## src/rtl/mul_pkg.sv

```systemverilog
// Shared types and Booth recoding helpers for the sequential signed multiplier.
// Recoding for both radix-2 and radix-4 (MUL_RADIX4_EN) lives here.
package mul_pkg;

    localparam int DEFAULT_WIDTH = 32;

    typedef enum logic {
        IDLE,
        BUSY
    } state_t;

    typedef enum logic [2:0] {
        OP_NONE,
        OP_ADD,
        OP_SUB,
        OP_ADD2,
        OP_SUB2
    } booth_op_t;

    // Radix-2: {Q[0], q_m1}
    function automatic booth_op_t recode_r2(input logic [1:0] bits);
        booth_op_t op;
        case (bits)
            2'b01:   op = OP_ADD;
            2'b10:   op = OP_SUB;
            default: op = OP_NONE;
        endcase
        return op;
    endfunction

    // Radix-4: {Q[1], Q[0], q_m1}
    function automatic booth_op_t recode_r4(input logic [2:0] bits);
        booth_op_t op;
        case (bits)
            3'b001, 3'b010: op = OP_ADD;
            3'b011:         op = OP_ADD2;
            3'b100:         op = OP_SUB2;
            3'b101, 3'b110: op = OP_SUB;
            default:        op = OP_NONE;
        endcase
        return op;
    endfunction

endpackage

```

## src/rtl/booth_step.sv

```systemverilog
// One combinational Booth iteration: recode, add/subtract, arithmetic shift.
// Radix-4 (two bits per step) when MUL_RADIX4_EN is defined, radix-2 otherwise.
module booth_step
    import mul_pkg::*;
#(
    parameter int WIDTH = DEFAULT_WIDTH,
    parameter int AW    = WIDTH + 1
) (
    input  logic [AW-1:0]    a,
    input  logic [WIDTH-1:0] q,
    input  logic             q_m1,
    input  logic [WIDTH:0]   m,
    output logic [AW-1:0]    a_next,
    output logic [WIDTH-1:0] q_next,
    output logic             q_m1_next
);

    logic [AW-1:0] m_ext;
    logic [AW-1:0] sum;
    booth_op_t     op;

    assign m_ext = AW'($signed(m));

`ifdef MUL_RADIX4_EN
    assign op = recode_r4({q[1:0], q_m1});
`else
    assign op = recode_r2({q[0], q_m1});
`endif

    always_comb begin
        sum = a;
        case (op)
            OP_ADD:  sum = a + m_ext;
            OP_SUB:  sum = a - m_ext;
            OP_ADD2: sum = a + (m_ext << 1);
            OP_SUB2: sum = a - (m_ext << 1);
            default: sum = a;
        endcase
    end

`ifdef MUL_RADIX4_EN
    assign a_next    = {{2{sum[AW-1]}}, sum[AW-1:2]};
    assign q_next    = {sum[1:0], q[WIDTH-1:2]};
    assign q_m1_next = q[1];
`else
    assign a_next    = {sum[AW-1], sum[AW-1:1]};
    assign q_next    = {sum[0], q[WIDTH-1:1]};
    assign q_m1_next = q[0];
`endif

endmodule

```

## src/rtl/seq_booth_mul.sv

```systemverilog
// Sequential signed Booth multiplier with start/ready handshake and done pulse.
// Define MUL_RADIX4_EN for radix-4 stepping (WIDTH/2 cycles, WIDTH must be even).
module seq_booth_mul
    import mul_pkg::*;
#(
    parameter int WIDTH = DEFAULT_WIDTH
) (
    input  logic             clk,
    input  logic             clr_n,
    input  logic             start,
    input  logic [WIDTH-1:0] multiplicand,
    input  logic [WIDTH-1:0] multiplier,
    output logic [WIDTH-1:0] hi,
    output logic [WIDTH-1:0] lo,
    output logic             ready,
    output logic             done
);

`ifdef MUL_RADIX4_EN
    localparam int AW    = WIDTH + 2;
    localparam int STEPS = WIDTH / 2;
    if (WIDTH % 2 != 0) begin : g_width_check
        $error("seq_booth_mul: WIDTH must be even for radix-4");
    end
`else
    localparam int AW    = WIDTH + 1;
    localparam int STEPS = WIDTH;
`endif

    localparam int            CW         = $clog2(WIDTH) + 1;
    localparam logic [CW-1:0] COUNT_INIT = CW'(STEPS);

    state_t           state;
    state_t           state_next;
    logic             accept;
    logic             finish;

    logic [AW-1:0]    a;
    logic [WIDTH-1:0] q;
    logic             q_m1;
    logic [WIDTH:0]   mreg;
    logic [CW-1:0]    count;

    logic [AW-1:0]    a_next;
    logic [WIDTH-1:0] q_next;
    logic             q_m1_next;

    booth_step #(
        .WIDTH (WIDTH),
        .AW    (AW)
    ) u_step (
        .a         (a),
        .q         (q),
        .q_m1      (q_m1),
        .m         (mreg),
        .a_next    (a_next),
        .q_next    (q_next),
        .q_m1_next (q_m1_next)
    );

    always_ff @(posedge clk or negedge clr_n) begin
        if (!clr_n) begin
            state <= IDLE;
        end else begin
            state <= state_next;
        end
    end

    // start is only honoured in IDLE; BUSY ignores it entirely.
    always_comb begin
        state_next = state;
        accept     = 1'b0;
        finish     = 1'b0;
        case (state)
            IDLE: begin
                if (start) begin
                    accept     = 1'b1;
                    state_next = BUSY;
                end
            end
            BUSY: begin
                if (count == CW'(1)) begin
                    finish     = 1'b1;
                    state_next = IDLE;
                end
            end
            default: state_next = IDLE;
        endcase
    end

    always_ff @(posedge clk or negedge clr_n) begin
        if (!clr_n) begin
            a     <= '0;
            q     <= '0;
            q_m1  <= 1'b0;
            mreg  <= '0;
            count <= '0;
        end else if (accept) begin
            a     <= '0;
            q     <= multiplier;
            q_m1  <= 1'b0;
            mreg  <= {multiplicand[WIDTH-1], multiplicand};
            count <= COUNT_INIT;
        end else if (state == BUSY) begin
            a     <= a_next;
            q     <= q_next;
            q_m1  <= q_m1_next;
            count <= count - CW'(1);
        end
    end

    // hi/lo hold the last completed product until the next completion.
    always_ff @(posedge clk or negedge clr_n) begin
        if (!clr_n) begin
            hi   <= '0;
            lo   <= '0;
            done <= 1'b0;
        end else begin
            done <= finish;
            if (finish) begin
                hi <= a_next[WIDTH-1:0];
                lo <= q_next;
            end
        end
    end

    assign ready = (state == IDLE);

endmodule

```

## config.mk

```make
export PLATFORM = asap7
export DESIGN_NAME = seq_booth_mul
export DESIGN_NICKNAME = d
export VERILOG_FILES = /design/src/rtl/mul_pkg.sv /design/src/rtl/booth_step.sv /design/src/rtl/seq_booth_mul.sv
export SDC_FILE = /design/constraint.sdc
export NUM_CORES = 1
export LEC_CHECK = 0
export BUFFER_PORTS_ARGS = -buffer_cell BUFx2_ASAP7_75t_R
export CELL_PAD_IN_SITES_DETAIL_PLACEMENT = 1
export CELL_PAD_IN_SITES_GLOBAL_PLACEMENT = 1
export CORE_MARGIN = 1.2
export CORE_UTILIZATION = 40
export CORNER = WC
export DETAILED_ROUTE_END_ITERATION = 8
export PLACE_DENSITY = 0.81
export SLEW_MARGIN = 20
export SYNTH_ARGS = -nofsm -noshare
export SYNTH_HDL_FRONTEND = slang
export SYNTH_HIERARCHICAL = 1
export SYNTH_MINIMUM_KEEP_SIZE = 0
export SYNTH_SLANG_ARGS = --single-unit
```

## constraint.sdc

```tcl
# times in ps, capacitances in fF
create_clock -name clk -period 1610 [get_ports clk]
set_input_delay 322 -clock clk [delete_from_list [all_inputs] [get_ports clk]]
set_output_delay 322 -clock clk [all_outputs]
set_load 3 [all_outputs]
```

==> results of run 1 <==
-- placed cells by master, fill, tap and decap left out, types with 4 or more instances in the layout --
cell,n
AND2x2,112
AND3x1,99
AND4x1,13
AND5x1,5
AO211x2,8
AO21x1,145
AO21x2,30
AO221x1,12
AO32x1,4
AOI211x1,6
AOI21x1,19
AOI22x1,7
BUFx10,5
BUFx16f,16
BUFx2,139
DFFASRHQNx1,170
INVx1,256
MAJx2,27
NAND2x1,89
NAND3x1,7
NOR2x1,23
NOR3x1,8
OA211x2,46
OA21x2,65
OA221x2,4
OA31x2,4
OAI21x1,16
OAI22x1,7
OR2x2,28
OR3x1,33
OR4x1,24
OR5x1,12
TIEHIx1,170
XNOR2x1,6
XNOR2x2,68
XOR2x2,16
-- per-layer routing --
layer | up-vias | global-route usage, %
M2 | 7966 | 22.2
M1 | 5232 | -
M5 | 0 | 1.89
M3 | 673 | 18.5
M4 | 114 | 2.27
M7 | - | 0
M6 | 0 | 0
-- through the flow --
| stage | hold slack [ps] | utilization [%] | worst slack [ps] | instances |
|---|---|---|---|---|
| global route | 93.8 | 45.9 | 534 | 1899 |
| CTS | 87.7 | 45.6 | 576 | 1893 |
| global placement | 85.6 | 43.9 | 603 | 1861 |
| floorplan | 81.0 | - | 760 | 1669 |
| finish | 88.2 | 45.9 | 565 | 1899 |
| detailed placement | 85.8 | 43.9 | 582 | 1861 |
-- area by class of cell --
| type | count | area, µm² | share of cell area [%] |
|---|---|---|---|
| multi-input cells | 958 | 103 | 48.9 |
| inverters | 259 | 11.4 | 5.39 |
| well taps | 158 | 4.61 | 2.18 |
| flip-flops and latches | 170 | 64.4 | 30.5 |
| clock buffers | 19 | 5.69 | 2.69 |
| repair buffers | 152 | 12.3 | 5.83 |
| tie cells | 170 | 7.44 | 3.52 |
| clock inverters | 13 | 2.10 | 0.993 |
-- path summary, 6_finish.rpt --
| kind | from | endpoint | slack [ps] | cells past startpoint |
|---|---|---|---|---|
| min reg2reg | a[9] | a[9] | 88 | 1 |
| max | q[0] | hi[31] | 565 | 17 |
| max reg2reg | q[0] | hi[31] | 565 | 17 |
| max in group asynchronous | clr_n | hi[19] | 1043 | 5 |
| min in group asynchronous | clr_n | lo[25] | 209 | 1 |
| min | a[9] | a[9] | 88 | 1 |
-- registers in the layout, summed over array words and instances (netlist names) --
| name | count |
|---|---|
| mreg | 32 |
| state | 1 |
| hi | 32 |
| count | 6 |
| a | 33 |
| q_m1 | 1 |
| done | 1 |
| lo | 32 |
| q | 32 |
-- worst reg2reg max path, stage delays in order, from the launching register on --
cell and delay (ps):
DFFASRHQNx1 92, INVx1 91, INVx1 93, BUFx2 82, OA21x2 54, XOR2x2 43, INVx1 20, FAx1 38
OR2x2 48, AO221x1 50, AO221x1 68, AO211x2 51, NAND2x1 50, AOI21x1 41, OR3x1 49, AO221x1 49
XOR2x2 57, AO21x1 28
-- logic make-up after synthesis --
logic type,count (synthesis)
and+or+nand+nor,457
AOI/OAI and AO/OA,383
other,1
buffers and inverters,371
xor gates and xnor gates,90
DFF,170
adders and majority gates,28
==> run summary, run 1 <==
Status -> complete, no violations
Root Buffer -> BUFx8
Die W -> 24.1 µm
Wire length on M2 -> 1840 µm
Initial DRC Count -> 367
Layout cell share with drive strength beyond 1 -> 34.8%
Yosys top cell area share -> 34.3%
# diodes -> 0
Synth top cells by count -> 258 x INVx1, 170 x DFFASRHQNx1, 145 x AO21x1
Max Cap Viol -> 0
Hold Crit Class -> register to register
Mapped Area -> 188 µm²
Clock transition at path regs -> 23 ps
Routed wire length -> 4460 µm
Die H -> 24.1 µm
Ys flop type -> DFFASRHQNx1
Worst-Margin Slew -> 224 ps
Synthesis-to-finish area growth -> 12.4%
H-tree Lvls -> 4
DR vias -> 13,985
Required time worst endpoint -> 1693 ps
Adder-cell share of the synthesized area -> 1.99%
Fin area -> 211 µm²
XOR/XNOR Fraction of Synth Area -> 7.72%
Routed WL per cell -> 2.35 µm
Pin count of the biggest net entering global routing -> 95
Kind of critical path -> register to register
Fin crit share -> 64.9%
Critical-path maximum fanout -> 16
Worst Setup End Kind -> register
Unrepaired setup endpoints after global routing -> no
Synth async-reset ratio -> 100%
Slew HR -> 30.0%
Seq cells post-synth -> 170
Initial Util -> 40.8%
Seq/Total Area, Yosys -> 34.3%
Netlist cell types -> 47
M4 wire len -> 309 µm
Area leader, netlist -> DFFASRHQNx1
First-pass GRT wire length -> 6930 µm
Final Hold Fails -> 0
WP buf/inv -> 4
Compound-Gate Fraction of Synth Area -> 22.7%
Slowest cell on the critical path -> DFFASRHQNx1
Simple-gate area share of the yosys netlist -> 22.6%
Filler Cell Count -> 3,052
Die area -> 580 µm²
HPWL Detailed -> 3200 µm
Hold buffers post-CTS -> 0
CP Launch Type -> register
Num CTS Buffers -> 17
Overall Global Routing Usage -> 9.21%
Postcts setup bufs -> 0
Synth top area cells -> DFFASRHQNx1 34%, AO21x1 6.7%, INVx1 6.0%, XNOR2x2 5.8%, AND2x2 5.2%
Drc violations -> 0
Worst skew pair latency -> 124 ps
Drt pass-1 iters -> 4
Final Wtd Congestion -> 0.582
Vias in the first global route -> 13,001
Top delay family on crit path -> compound AO/OA/AOI/OAI gates
Placed Area -> 202 µm²
Critical path arrival -> 1128 ps
Largest family of logic cells by synthesized area -> compound AO/OA/AOI/OAI gates
Top-count cell post-synth -> INVx1
Final Slew Violations -> 0
Critical path cell sequence -> INVx1 -> INVx1 -> BUFx2 -> OA21x2 -> XOR2x2 -> INVx1 -> FAx1 -> OR2x2 -> AO221x1 -> AO221x1 -> AO211x2 -> NAND2x1 -> AOI21x1 -> OR3x1 -> AO221x1 -> XOR2x2 -> AO21x1
Crit path time final -> 1045 ps
Core area -> 461 µm²
M3 wire length -> 2220 µm
CTS sink cnt -> 170
CTS tree -> done
Site Rows -> 79
Port Buffers -> 132
Post-Syn Area per Cell -> 0.125 µm²
# resized after CTS -> 0
Fmax -> 957 MHz
Synth warn -> 33
Vias/cell -> 7.36
Worst path max stage delay -> 92 ps
Grt ovf -> 0
Post-layout nets -> 1,796
Top sig layer -> M5
Syn Inst Count -> 1,500
Final setup vio count -> 0
I/O pins -> 133
CTS Buffer Depth -> 2
Fin Setup TNS -> 0 ps
Clock skew -> 14.5 ps
Antenna viol nets, final -> 0
Power of run 1 is not shown: default switching activity piles up to over one toggle a cycle in this logic, so the estimate is an artifact.
==> run 2, diff against run 1 <==
--- a/config.mk
+++ b/config.mk
@@ -12,7 +12,7 @@
 export CORE_UTILIZATION = 40
 export CORNER = WC
 export DETAILED_ROUTE_END_ITERATION = 8
-export PLACE_DENSITY = 0.81
+export PLACE_DENSITY = 0.84
 export SLEW_MARGIN = 20
 export SYNTH_ARGS = -nofsm -noshare
 export SYNTH_HDL_FRONTEND = slang
==> constraint.sdc (replaced) <==
# times in ps, capacitances in fF
create_clock -name clk -period 915 [get_ports clk]
set_input_delay 183 -clock clk [delete_from_list [all_inputs] [get_ports clk]]
set_output_delay 183 -clock clk [all_outputs]
set_load 3 [all_outputs]
==> run summary, run 2 (synthesis gave the netlist of run 1 again) <==
Root Buffer -> BUFx8
Clock transition at path regs -> 22 ps
Reg2reg end -> hi[30]
Routed wire length -> 4440 µm
Most frequent CP cell -> OR5x1
Overall Global Routing Usage -> 9.17%
Post-layout nets -> 1,812
Filler Cell Count -> 3,095
Site Rows -> 79
Worst Setup End Kind -> register
Initial DRC Count -> 335
Worst path max stage delay -> 115 ps
Final Slew Violations -> 0
R2R Path Start -> mreg[4]
Placed Area -> 204 µm²
Final Hold Fails -> 0
HPWL Detailed -> 3230 µm
Postcts setup bufs -> 0
Status -> complete, no violations
Num CTS Buffers -> 17
Critical path cell sequence -> INVx1 -> OR5x1 -> BUFx3 -> OR3x1 -> OA21x2 -> XNOR2x1 -> XNOR2x2 -> NOR2x1 -> OR2x2 -> AND4x1 -> OAI21x1 -> AND5x1 -> OR5x1 -> AO21x1
M3 Usage GRT -> 19.5%
First-pass GRT wire length -> 6970 µm
Core area -> 461 µm²
Critical path arrival -> 982 ps
Hold buffers post-CTS -> 0
Kind of critical path -> register to register
Number of flip-flops in the largest register -> 33
Pin count of the biggest net entering global routing -> 93
Worst skew pair latency -> 118 ps
Flop-to-flop setup slack -> 38 ps
Required time worst endpoint -> 1020 ps
# resized after CTS -> 0
Die area -> 580 µm²
Synthesis-to-finish area growth -> 13.2%
Slowest cell on the critical path -> OR5x1
Final setup vio count -> 0
Fmax -> 1140 MHz
Most common cell after layout, fill and taps aside -> INVx1
Routed WL per cell -> 2.32 µm
CTS Buffer Depth -> 2
Most flop-heavy register -> a
Die W -> 24.1 µm
Clock skew -> 9.64 ps
Commonest cells after routing, fill and taps aside -> 256 x INVx1, 170 x DFFASRHQNx1, 170 x TIEHIx1
Die H -> 24.1 µm
Worst-Margin Slew -> 208 ps
Initial Util -> 40.8%
Unrepaired setup endpoints after global routing -> no
Fin Setup TNS -> 0 ps
Critical-path maximum fanout -> 11
Vias in the first global route -> 13,459
Reg2Reg Depth -> 14
Grt M2 use -> 20.9%
GRT Max-Usage Layer -> M2
Hold Crit Class -> input pin to async pin
Crit path time final -> 877 ps
Fin crit share -> 95.8%
DR vias -> 13,953
Antenna viol nets, final -> 0
H-tree Lvls -> 4
# diodes -> 0
CP Launch Type -> register
CTS sink cnt -> 170
Grt ovf -> 0
Final Wtd Congestion -> 0.571
Max Cap Viol -> 0
Drt pass-1 iters -> 4
Port Buffers -> 132
Fin area -> 213 µm²
Layout cell share with drive strength beyond 1 -> 35.4%
Slew HR -> 34.9%
Drc violations -> 0
FF/Latch Area -> 64.4 µm²
Footprint of the multi-input gates -> 103 µm²
I/O pins -> 133
M4 usage -> 1.96%
Vias/cell -> 7.29
CTS tree -> done
==> run 2: cell type report <==
type,instances,area share (%)
repair buffers,168,6.47
multi-input cells,958,48.6
flip-flops and latches,170,30.3
clock buffers,21,2.84
inverters,259,5.36
clock inverters,11,0.849
tie cells,170,3.49
well taps,158,2.16
==> run 2: per-stage QoR <==
| stage | util (%) | instances | hold slack (ps) | setup WS (ps) |
|---|---|---|---|---|
| after global placement | 44.1 | 1873 | 86.3 | 62.8 |
| final | 46.2 | 1915 | 74.4 | 38.4 |
| after global routing | 46.2 | 1915 | 72.9 | 12.9 |
| after floorplan | - | 1669 | 81.0 | 64.6 |
| after detailed placement | 44.3 | 1877 | 89.0 | 51.3 |
| after CTS | 46.0 | 1909 | 77.7 | 44.6 |
==> run 2: how the worst max path moves through the flow <==
| stage | start | to | slack, ps | cells after the start |
|---|---|---|---|---|
| 6_report | mreg[4] | hi[30] | 38 | 14 |
| 5_1_grt | mreg[4] | a[31] | 13 | 14 |
| 4_1_cts | mreg[4] | hi[30] | 45 | 14 |
| 3_5_place_dp | mreg[4] | a[31] | 51 | 14 |
| 3_3_place_gp | mreg[4] | a[31] | 63 | 14 |
| 2_1_floorplan | q[0] | a[32] | 65 | 18 |
==> run 2: worst max-delay path, delay by kind of cell (launching register included) <==
family          cells  cell delay (ps)
flops               1               80
simple gates        7              445
xor+xnor            2              119
compound gates      3              120
buf+inv             2               95
==> run 2: metal layers <==
metal,vias to the layer above,wire (µm)
M6,0,0
M4,106,288
M7,-,0
M3,606,2280
M1,5266,-
M2,7975,1770
M5,0,112
Power of run 2 is left out for the same reason.
==> run 3, diff against run 2 <==
--- a/config.mk
+++ b/config.mk
@@ -12,7 +12,7 @@
 export CORE_UTILIZATION = 40
 export CORNER = WC
 export DETAILED_ROUTE_END_ITERATION = 8
-export PLACE_DENSITY = 0.84
+export PLACE_DENSITY = 0.72
 export SLEW_MARGIN = 20
 export SYNTH_ARGS = -nofsm -noshare
 export SYNTH_HDL_FRONTEND = slang
==> run summary, run 3 (synthesis gave the netlist of run 1 again) <==
Final Hold Fails -> 0
Overall Global Routing Usage -> 9.29%
Initial DRC Count -> 289
Number of flip-flops in the largest register -> 33
Worst path max stage delay -> 85 ps
CTS sink cnt -> 170
Slowest cell on the critical path -> DFFASRHQNx1
Die H -> 24.1 µm
Worst skew pair latency -> 128 ps
Initial Util -> 40.8%
Clock transition at path regs -> 22 ps
Num CTS Buffers -> 17
Top delay family on crit path -> simple AND/OR/NAND/NOR gates
Hold Crit Class -> input pin to async pin
Most frequent CP cell -> INVx1
Status -> complete, no violations
Hold buffers post-CTS -> 0
Die area -> 580 µm²
# diodes -> 0
Crit path time final -> 878 ps
CTS Buffer Depth -> 2
First-pass GRT wire length -> 6950 µm
Antenna viol nets, final -> 0
Critical path arrival -> 983 ps
CTS tree -> done
Site Rows -> 79
Port Buffers -> 132
Worst Setup End Kind -> register
Die W -> 24.1 µm
Unrepaired setup endpoints after global routing -> no
Vias in the first global route -> 13,022
DR vias -> 13,876
Final Slew Violations -> 0
Critical-path maximum fanout -> 30
Fin Setup TNS -> 0 ps
Drc violations -> 0
Fin crit share -> 96.0%
I/O pins -> 133
H-tree Lvls -> 4
Final Wtd Congestion -> 0.582
Critical path cell sequence -> INVx1 -> INVx1 -> NAND2x1 -> BUFx3 -> OA31x2 -> XNOR2x1 -> XNOR2x2 -> NOR2x2 -> AND3x1 -> AND4x1 -> OAI21x1 -> AND5x1 -> OR5x1 -> AO21x1
WP buf/inv -> 3
Core area -> 461 µm²
Fmax -> 1140 MHz
Post-layout nets -> 1,804
Required time worst endpoint -> 1020 ps
Grt ovf -> 0
Commonest cells after routing, fill and taps aside -> 256 x INVx1, 170 x DFFASRHQNx1, 170 x TIEHIx1
Layout cell share with drive strength beyond 1 -> 35.2%
Kind of critical path -> register to register
Routed wire length -> 4460 µm
Clock skew -> 18.4 ps
Final setup vio count -> 0
Root Buffer -> BUFx8
Postcts setup bufs -> 0
HPWL Detailed -> 3260 µm
Routed WL per cell -> 2.34 µm
Most common cell after layout, fill and taps aside -> INVx1
Pin count of the biggest net entering global routing -> 67
Most flop-heavy register -> a
Slew HR -> 23.5%
CP Launch Type -> register
Max Cap Viol -> 0
Drt pass-1 iters -> 4
Synthesis-to-finish area growth -> 12.4%
Vias/cell -> 7.28
Worst-Margin Slew -> 245 ps
## run 3: cell count changes in the layout (fill, tap and decap cells not counted), sizes merged
cell,delta
BUF,-10
CKINVDC,+1
INV,+1
## run 3: worst paths after layout
kind / start / to / depth (start not counted) / slack (ps)
hold / removal: clr_n / mreg[3] / 1 / 73
setup / recovery: q_m1 / a[30] / 14 / 37
min in group clk: a[9] / a[9] / 1 / 88
setup reg to reg: q_m1 / a[30] / 14 / 37
max in group asynchronous: clr_n / hi[4] / 2 / 635
hold reg to reg: a[9] / a[9] / 1 / 88
## run 3: cell type report
| type | instances | area (µm²) |
|---|---|---|
| tap | 158 | 4.61 |
| tie | 170 | 7.44 |
| sequential | 170 | 64.4 |
| clock inverter | 13 | 2.26 |
| clock buffer | 19 | 5.69 |
| inverter | 259 | 11.4 |
| fill | 3118 | 249 |
| timing repair buffer | 160 | 12.0 |
| multi-input combinational | 958 | 103 |
## run 3: worst register-to-register path: cells and delay by family, from the launching register on
family / cells / stage delay [ps]
xor gates and xnor gates: 2 / 130
and+or+nand+nor: 6 / 285
AOI/OAI and AO/OA: 3 / 154
DFF: 1 / 85
buffers and inverters: 3 / 207
## run 3: what timing repair did
item,CTS,global route
gates resized for setup,0,1
setup endpoints to repair,0,2
hold endpoints to repair,0,0
## run 3: stage by stage
stage	cells	setup WS, ps	cell area, µm²	hold WS [ps]	util [%]
2_1_floorplan	1669	64.6	195	81.0	-
3_3_place_gp	1875	59.7	203	86.2	44.1
3_5_place_dp	1875	44.3	203	85.8	44.1
4_1_cts	1907	39.0	211	79.0	45.9
5_1_grt	1907	6.27	211	66.5	45.9
6_report	1907	36.6	211	72.7	45.9
## run 3: routing by layer
| layer | part of all wire [%] | routed length [µm] | vias up | GRT usage [%] |
|---|---|---|---|---|
| M1 | - | - | 5248 | - |
| M2 | 41 | 1840 | 7941 | 21.4 |
| M3 | 50 | 2240 | 573 | 19.1 |
| M4 | 6.3 | 280 | 114 | 2.60 |
| M5 | 2.4 | 106 | 0 | 2.11 |
| M6 | 0 | 0 | 0 | 0 |
| M7 | 0 | 0 | - | 0 |
Power of run 3 is left out for the same reason.
